--- config.mk ---
export PLATFORM = asap7
export DESIGN_NAME = dense_layer_seq_flat
export DESIGN_NICKNAME = d
export VERILOG_FILES = /design/src/rtl/dense_layer_seq_pkg.sv /design/src/rtl/dense_layer_seq_if.sv /design/src/rtl/dense_layer_seq_mac.sv /design/src/rtl/dense_layer_seq.sv /design/src/flat_wrapper.sv
export SDC_FILE = /design/constraint.sdc
export NUM_CORES = 2
export LEC_CHECK = 0
export BUFFER_PORTS_ARGS = -buffer_cell BUFx3_ASAP7_75t_R
export CORE_ASPECT_RATIO = 0.8
export CORE_UTILIZATION = 51
export CORNER = BC
export DETAILED_ROUTE_END_ITERATION = 8
export GPL_TIMING_DRIVEN = 0
export PLACE_DENSITY = 0.74
export SETUP_SLACK_MARGIN = 15.0
export SYNTH_ARGS = -nofsm -noshare
export SYNTH_HDL_FRONTEND = slang
export SYNTH_SLANG_ARGS = --single-unit
--- constraint.sdc ---
# times in ps, capacitances in fF
create_clock -name clk -period 1330 [get_ports clk]
set_input_delay 199.5 -clock clk [delete_from_list [all_inputs] [get_ports clk]]
set_output_delay 199.5 -clock clk [all_outputs]
set_load 2 [all_outputs]
--- src/rtl/dense_layer_seq_pkg.sv ---
// Shared types, sizes and fixed-point helpers for the sequential dense layer.
package dense_pkg;

    localparam int N    = 32;
    localparam int W    = 16;
    localparam int FRAC = 11;
    localparam int AW   = $clog2(W * W);
    localparam int IW   = $clog2(W);

    typedef enum logic [2:0] {
        IDLE,
        MAC,
        DRAIN,
        WRITE,
        DONE
    } seq_state_t;

    // Full-precision product, arithmetic shift per term (floor), truncated to N bits.
    function automatic logic signed [N-1:0] fx_term(input logic signed [N-1:0] w,
                                                    input logic signed [N-1:0] x,
                                                    input int frac);
        logic signed [2*N-1:0] p;
        p = $signed({{N{w[N-1]}}, w}) * $signed({{N{x[N-1]}}, x});
        p = p >>> frac;
        return p[N-1:0];
    endfunction

    function automatic logic signed [N-1:0] relu(input logic signed [N-1:0] s);
        return s[N-1] ? '0 : s;
    endfunction

endpackage

--- src/rtl/dense_layer_seq_if.sv ---
// Control handshake and memory-port bundle between the layer sequencer and its buffers.
interface dense_layer_seq_if;
    import dense_pkg::*;

    logic                 start;
    logic                 busy;
    logic                 done;
    logic [AW-1:0]        w_addr;
    logic signed [N-1:0]  w_rdata;
    logic [IW-1:0]        x_addr;
    logic signed [N-1:0]  x_rdata;
    logic [IW-1:0]        b_addr;
    logic signed [N-1:0]  b_rdata;
    logic                 y_we;
    logic [IW-1:0]        y_addr;
    logic signed [N-1:0]  y_wdata;

    modport master (
        input  start, w_rdata, x_rdata, b_rdata,
        output busy, done, w_addr, x_addr, b_addr, y_we, y_addr, y_wdata
    );

    modport slave (
        output start, w_rdata, x_rdata, b_rdata,
        input  busy, done, w_addr, x_addr, b_addr, y_we, y_addr, y_wdata
    );

endinterface

--- src/rtl/dense_layer_seq_mac.sv ---
// Single multiply-shift-accumulate stage; the accumulator wraps at N bits.
module mac_unit
    import dense_pkg::*;
(
    input  logic                clk,
    input  logic                rst,
    input  logic                clr,
    input  logic                en,
    input  logic signed [N-1:0] a,
    input  logic signed [N-1:0] b,
    output logic signed [N-1:0] acc
);

    logic signed [N-1:0] acc_nxt;

    assign acc_nxt = acc + fx_term(a, b, FRAC);

    // Accumulator register: clear wins over enable.
    always_ff @(posedge clk or posedge rst) begin
        if (rst) begin
            acc <= '0;
        end else if (clr) begin
            acc <= '0;
        end else if (en) begin
            acc <= acc_nxt;
        end
    end

endmodule

--- src/rtl/dense_layer_seq.sv ---
// Sequencer for one fully connected layer: walks W/x/b memories, one MAC per cycle.
//
//  state | meaning
//  IDLE  | waiting for start; accumulator held clear
//  MAC   | issuing row i, column j addresses; accumulating column j-1
//  DRAIN | accumulating the last column's product
//  WRITE | y_we high, y[i] = relu(acc + b[i]); next row or finish
//  DONE  | one-cycle done pulse, busy low
module dense_layer_seq
    import dense_pkg::*;
(
    input  logic               clk,
    input  logic               rst,
    dense_layer_seq_if.master  bus
);

    seq_state_t          state;
    logic                mac_clr;
    logic                mac_en;
    logic signed [N-1:0] acc;
    logic signed [N-1:0] bias_sum;

    // Read data lags the address by one cycle, so column 0 of a row has nothing to add yet.
    assign mac_clr  = (state == IDLE) || (state == WRITE);
    assign mac_en   = ((state == MAC) && (bus.x_addr != '0)) || (state == DRAIN);
    assign bias_sum = acc + bus.b_rdata;

    // Write data is held at zero outside the write strobe so the output bus stays quiet.
    assign bus.y_wdata = bus.y_we ? relu(bias_sum) : '0;

    mac_unit u_mac (
        .clk (clk),
        .rst (rst),
        .clr (mac_clr),
        .en  (mac_en),
        .a   (bus.w_rdata),
        .b   (bus.x_rdata),
        .acc (acc)
    );

    // Sequencer: x_addr doubles as the column counter and b_addr as the row counter.
    always_ff @(posedge clk or posedge rst) begin
        if (rst) begin
            state      <= IDLE;
            bus.busy   <= 1'b0;
            bus.done   <= 1'b0;
            bus.y_we   <= 1'b0;
            bus.w_addr <= '0;
            bus.x_addr <= '0;
            bus.b_addr <= '0;
            bus.y_addr <= '0;
        end else begin
            case (state)
                IDLE: begin
                    bus.done <= 1'b0;
                    if (bus.start) begin
                        state      <= MAC;
                        bus.busy   <= 1'b1;
                        bus.w_addr <= '0;
                        bus.x_addr <= '0;
                        bus.b_addr <= '0;
                    end
                end
                MAC: begin
                    if (bus.x_addr == IW'(W - 1)) begin
                        state <= DRAIN;
                    end else begin
                        bus.x_addr <= bus.x_addr + IW'(1);
                        bus.w_addr <= bus.w_addr + AW'(1);
                    end
                end
                DRAIN: begin
                    state      <= WRITE;
                    bus.y_we   <= 1'b1;
                    bus.y_addr <= bus.b_addr;
                end
                WRITE: begin
                    bus.y_we <= 1'b0;
                    if (bus.b_addr == IW'(W - 1)) begin
                        state    <= DONE;
                        bus.busy <= 1'b0;
                        bus.done <= 1'b1;
                    end else begin
                        // Weight address is row-major, so the next row simply continues the count.
                        state      <= MAC;
                        bus.b_addr <= bus.b_addr + IW'(1);
                        bus.x_addr <= '0;
                        bus.w_addr <= bus.w_addr + AW'(1);
                    end
                end
                DONE: begin
                    bus.done <= 1'b0;
                    state    <= IDLE;
                end
                default: state <= IDLE;
            endcase
        end
    end

endmodule

--- src/flat_wrapper.sv ---
// flat-port wrapper written by rule: the top's interface ports become plain ports
module dense_layer_seq_flat import dense_pkg::*;
  (clk, rst, bus_start, bus_w_rdata, bus_x_rdata, bus_b_rdata, bus_busy, bus_done, bus_w_addr, bus_x_addr, bus_b_addr, bus_y_we, bus_y_addr, bus_y_wdata);
  dense_layer_seq_if bus_i ();
  input  logic clk;
  input  logic rst;
  input wire logic [$bits(bus_i.start)-1:0] bus_start;
  input wire logic [$bits(bus_i.w_rdata)-1:0] bus_w_rdata;
  input wire logic [$bits(bus_i.x_rdata)-1:0] bus_x_rdata;
  input wire logic [$bits(bus_i.b_rdata)-1:0] bus_b_rdata;
  output wire logic [$bits(bus_i.busy)-1:0] bus_busy;
  output wire logic [$bits(bus_i.done)-1:0] bus_done;
  output wire logic [$bits(bus_i.w_addr)-1:0] bus_w_addr;
  output wire logic [$bits(bus_i.x_addr)-1:0] bus_x_addr;
  output wire logic [$bits(bus_i.b_addr)-1:0] bus_b_addr;
  output wire logic [$bits(bus_i.y_we)-1:0] bus_y_we;
  output wire logic [$bits(bus_i.y_addr)-1:0] bus_y_addr;
  output wire logic [$bits(bus_i.y_wdata)-1:0] bus_y_wdata;
  assign bus_i.start = bus_start;
  assign bus_i.w_rdata = bus_w_rdata;
  assign bus_i.x_rdata = bus_x_rdata;
  assign bus_i.b_rdata = bus_b_rdata;
  assign bus_busy = bus_i.busy;
  assign bus_done = bus_i.done;
  assign bus_w_addr = bus_i.w_addr;
  assign bus_x_addr = bus_i.x_addr;
  assign bus_b_addr = bus_i.b_addr;
  assign bus_y_we = bus_i.y_we;
  assign bus_y_addr = bus_i.y_addr;
  assign bus_y_wdata = bus_i.y_wdata;
  dense_layer_seq u_core (.clk(clk), .rst(rst), .bus(bus_i));
endmodule
# Word level (Yosys, flattened, before mapping)

Cells that the tools add are included.

Output and inout port bits: 55
ROM bits: 0
Flip-flop bits (word level): 58
Memories kept: 0
Bits in latches: 0
RAM bits: 0
Word-level logic and storage cells: 66
Bits of input ports: 99

Multiplexer cells: 24
Shift-type cells: 0
Equal/unequal tests: 11
Order comparisons: 0
Reduce and logical (&&, ||, !) cells: 16
Add/subtract/negate cells: 5
Bitwise gates (word level): 0
Multipliers: 1
Div/mod/pow operators: 0

Operators by type and width:

| kind                                                 | number |
|---|---|
| two-way mux 32 bit                                   | 3 |
| adder 32 bit                                         | 2 |
| multiplier 32 x 32 -> 43 bit                         | 1 |
| two-way mux 31 bit                                   | 1 |
| two-way mux 8 bit                                    | 3 |
| one-hot mux 8 bit (3 select lines)                   | 1 |
| two-way mux 4 bit                                    | 4 |
| one-hot mux 3 bit (4 select lines)                   | 1 |
| one-hot mux 4 bit (3 select lines)                   | 1 |
| != test 2 bit (second input constant)                | 5 |
| two-way mux 3 bit                                    | 3 |
| adder 4 x 1 -> 4 bit (second input constant)         | 2 |
| adder 8 x 1 -> 8 bit (second input constant)         | 1 |
| equality test 4 bit (second input constant)          | 2 |
| one-hot mux 4 bit (2 select lines)                   | 1 |
| nonzero test 2 bit                                   | 4 |
| equality test 3 x 2 -> 1 bit (second input constant) | 2 |
| one-hot mux 1 bit (2 select lines)                   | 3 |
| AND reduction 3 bit                                  | 2 |
| AND reduction 2 bit                                  | 2 |
| AND reduction 4 bit                                  | 1 |
| nonzero test 4 bit                                   | 1 |
| equality test 3 x 1 -> 1 bit (second input constant) | 1 |
| equality test 3 bit (second input constant)          | 1 |
| 6 further kinds                                      | 9 |

# Longest topological paths before layout

Depth after elaboration: 5
Gate-level depth with buffers: 36
Mapped depth without buffers: 33

# Cells and area by module

Synthesis repeated with hierarchy kept, for this count alone.

Cells, all modules: 4643
Area, all modules: 489.567 µm²

Modules (own cells, without submodules):

| module          | area each (µm²) | cells an instance | times used | sequential area each (µm²) |
|---|---|---|---|---|
| mac_unit        | 433.522         | 4177              | 1          | 12.131 |
| dense_layer_seq | 56.046          | 466               | 1          | 9.856 |

# Least setup slack after synthesis

No wires, ideal clock.

Path kind: input to register
Start: input bus_w_rdata[1]
End: register u_core.u_mac.acc[31]
Path buffers: 4
Data required time: 1314.4 ps
Cell stages on the path: 36
Data arrival time: 1014.7 ps
Library setup time: 15.6 ps
Setup slack: 299.8 ps
Cell sequence: BUFx2 > BUFx2 > BUFx2 > BUFx2 > AND2x2 > FAx1 > INVx1 > FAx1 > INVx1 > FAx1 > INVx1 > FAx1 > INVx1 > FAx1 > INVx1 > FAx1 > INVx1 > FAx1 > INVx1 > FAx1 > OR2x2 > MAJx2 > OA21x2 > MAJx2 > MAJx2 > MAJx2 > MAJx2 > OA31x2 > MAJx2 > XNOR2x2 > XNOR2x2 > OR3x1 > OA21x2 > OA31x2 > XNOR2x2 > OAI22x1

Longest elaborated chain between the ends: 4

Ends and longest elaborated chain:

| item                         | line                      | RTL |
|---|---|---|
| start: declaration           | flat_wrapper.sv:8         | `input wire logic [$bits(bus_i.w_rdata)-1:0] bus_w_rdata;` |
| multiplier 32 x 32 -> 43 bit | dense_layer_seq_pkg.sv:23 | `p = $signed({{N{w[N-1]}}, w}) * $signed({{N{x[N-1]}}, x});` |
| adder 32 bit                 | dense_layer_seq_mac.sv:16 | `assign acc_nxt = acc + fx_term(a, b, FRAC);` |
| two-way mux 32 bit           | dense_layer_seq_mac.sv:24 | `end else if (en) begin` |
| two-way mux 32 bit           | dense_layer_seq_mac.sv:22 | `end else if (clr) begin` |
| end signal: assignment       | dense_layer_seq_mac.sv:25 | `acc <= acc_nxt;` |
| end: declaration             | dense_layer_seq_mac.sv:11 | `output logic signed [N-1:0] acc` |

Every way passes these cells. The select of a mux whose other input is x is not followed.
A chain may end at the register's enable or synchronous reset.

# Final worst setup path

Ends and elaborated chain as after synthesis.

==> impl_metrics.yaml <==
run_status:
  outcome: "finished, final reports clean"
clock_network:
  ctsResizeCount: 0
  cts_buffers: 9
  htreeDepth: 3
  cts_setup_buffers: 0
  cts_tree: "built"
  cts.sinks: 58
  cts.path.max_buffers: 2
  path_clk_slew_ps: 14
  clk_latency_ps: 43
  postCtsHoldBufs: 0
  cts_root_buf: "BUFx8"
final_layout:
  final_core_util_pct: 54.0
  final_cell_mix: "INVx1 (1355), AND2x2 (856), FAx1 (702), XNOR2x2 (239), BUFx2 (213)"
  nets: 5561
  areaGrowthSynthToFinish_pct: 4.97
  antenna_cells: 0
  mostFrequentLayoutCell: "INVx1"
  drive_gt1_share_pct: 39.5
detailed_routing:
  ant_nets: 0
  vias: 35800
  wl_per_cell_um: 2.47
  top_layer: "M6"
  drt_iter0_markers: 785
  drt_pre_antenna_iters: 4
  m2_length_um: 3760
  via_per_inst: 7.13
  wl_m3_um: 5530
  drc: 0
  wl_m4_um: 2610
  totalWireLength_um: 12400
floorplanning:
  coreArea_um2: 935
  ios: 154
  std_cell_rows: 101
  die_y_um: 29.5
  fp.dieW_um: 36.3
  initial_utilization_pct: 51.4
  die-area_mm2: 0.00107
worst_setup_path:
  max_stage_delay_ps: 88
  slowest_stage: "FAx1"
  crit_type: "in2reg"
  required_ps: 1357
  crit_path_end_kind: "flip-flop"
  cp_max_fo: 10
  crit_top_cell: "FAx1"
  cp-start-kind: "primary input"
  cp.arrival_ps: 1149
global_routing:
  track_usage_pct: 14.2
  grt_pass1_wl_um: 18800
  overflow: 0
  grt_start_max_net_pins: 33
  grt_pass1_vias: 33300
yosys:
  avgSynthCellArea_um2: 0.105
  ys_seq_elements: 58
  synth-seq-area-share_pct: 4.57
  synth_area_um2: 481
  synth-main-ff-cell: "DFFASRHQNx1"
  ys_types: 46
  yosysWarnings: 1
  netlist_instances: 4560
  async_reset_ff_share_pct: 100
timing:
  relSlewSlack_pct: 60.3
  tightest_slew_ps: 127
  fmax_ghz: 0.892
  setup-tns-final_ps: 0
  worst_clock_skew_ps: 2.81
  setup_viol: 0
  fin_crit_ps: 1122
  rsz0062_at_grt: "false"
  drv_slew: 0
  final.period_utilization_pct: 84.3
  hold_viol_final: 0
placement:
  io_buffers: 131
  post-dp-hpwl_um: 10800
  gp_congestion: 0.669
flow_run:
  maxCapViolCount: 0
worst_hold_path:
  hold_class: "reg2reg"
-- critical path: cells and delay by family --
| kind | cells | cell delay, ps |
|---|---|---|
| xor gates and xnor gates | 3 | 75 |
| buffers and inverters | 12 | 237 |
| adders and majority gates | 14 | 450 |
| AOI/OAI and AO/OA | 5 | 92 |
| and+or+nand+nor | 3 | 84 |
-- cells by family after synthesis --
family,synth area share (%)
compound gates,9.49
simple gates,25.9
xor+xnor,12.0
flops,4.57
fa+ha+maj,32.4
buf+inv,15.7
other cells,0.0182
-- area by class of cell --
class | instances | area (um^2)
plain buffers | 219 | 16.2
clock buffers | 9 | 1.57
clock inverters | 7 | 0.642
fillers | 5030 | 430
inverters | 1356 | 59.3
multi-input cells | 2925 | 383
flip-flops and latches | 58 | 22.0
well taps | 253 | 7.38
tie cells | 59 | 2.58
repair buffers | 132 | 11.8
-- metal layers --
layer / global-route usage, % / up-vias
M7: 0 / -
M3: 26.1 / 3275
M5: 2.85 / 38
M6: 0.379 / 0
M4: 8.56 / 397
M2: 32.6 / 20100
M1: - / 12000
-- worst paths after layout --
path	from	endpoint	slack (ps)	depth (start not counted)
setup / recovery	bus_w_rdata[1]	u_core.u_mac.acc[31]	208	37
hold / removal	u_core.bus.w_addr[4]	u_core.bus.w_addr[4]	43	1
setup reg to reg	u_core.u_mac.acc[0]	u_core.u_mac.acc[30]	931	14
hold reg to reg	u_core.bus.w_addr[4]	u_core.bus.w_addr[4]	43	1
max in group asynchronous	rst	u_core.u_mac.acc[1]	1087	3
min in group asynchronous	rst	u_core.bus.w_addr[6]	168	2
-- flip-flops by register name, summed over array words and instances, names as in the netlist --
signal,flops
u_core.bus.y_we,1
u_core.u_mac.acc,32
u_core.state,3
u_core.bus.busy,1
u_core.bus.b_addr,4
u_core.bus.done,1
u_core.bus.w_addr,8
u_core.bus.x_addr,4
u_core.bus.y_addr,4
-- synthesized netlist by cell type (all sizes together), types with 3 or more instances --
master	n	share of area, %
OR3	59	1.1
AOI21	27	0.66
OAI21	42	1.0
AOI22	6	0.18
AND5	3	0.073
OR2	69	1.3
FA	702	30
NAND3	10	0.33
AO22	22	0.60
AO32	14	0.34
DFFASRHQN	58	4.6
AOI221	4	0.17
AND4	19	0.40
NOR2	79	1.4
MAJ	94	2.6
AO21	92	1.7
OR5	5	0.12
NAND2	152	2.8
XNOR2	243	8.1
XOR2	115	3.8
OA221	3	0.15
NOR3	5	0.17
AOI211	12	0.44
INV	1356	12
AO211	10	0.49
OR4	22	0.47
OA211	28	0.68
AO221	6	0.18
AND2	857	16
OA22	5	0.15
AO31	12	0.58
OAI22	6	0.18
BUF	219	3.4
AND3	120	2.2
OA31	9	0.41
OA21	70	1.5
-- metrics by stage --
stage                     cells  instance area [um^2]  hold WS, ps  worst slack (ps)
after floorplan            4617                   483         40.5               300
after global placement     5001                   502         42.4               183
after detailed placement   5002                   502         42.6               169
after CTS                  5018                   505         43.0               215
after global routing       5018                   505         44.6               173
final                      5018                   505         43.2               208
Power is left out: the tool's default activity adds up to more than one toggle a clock period on the data nets, which glitch-free logic cannot reach.
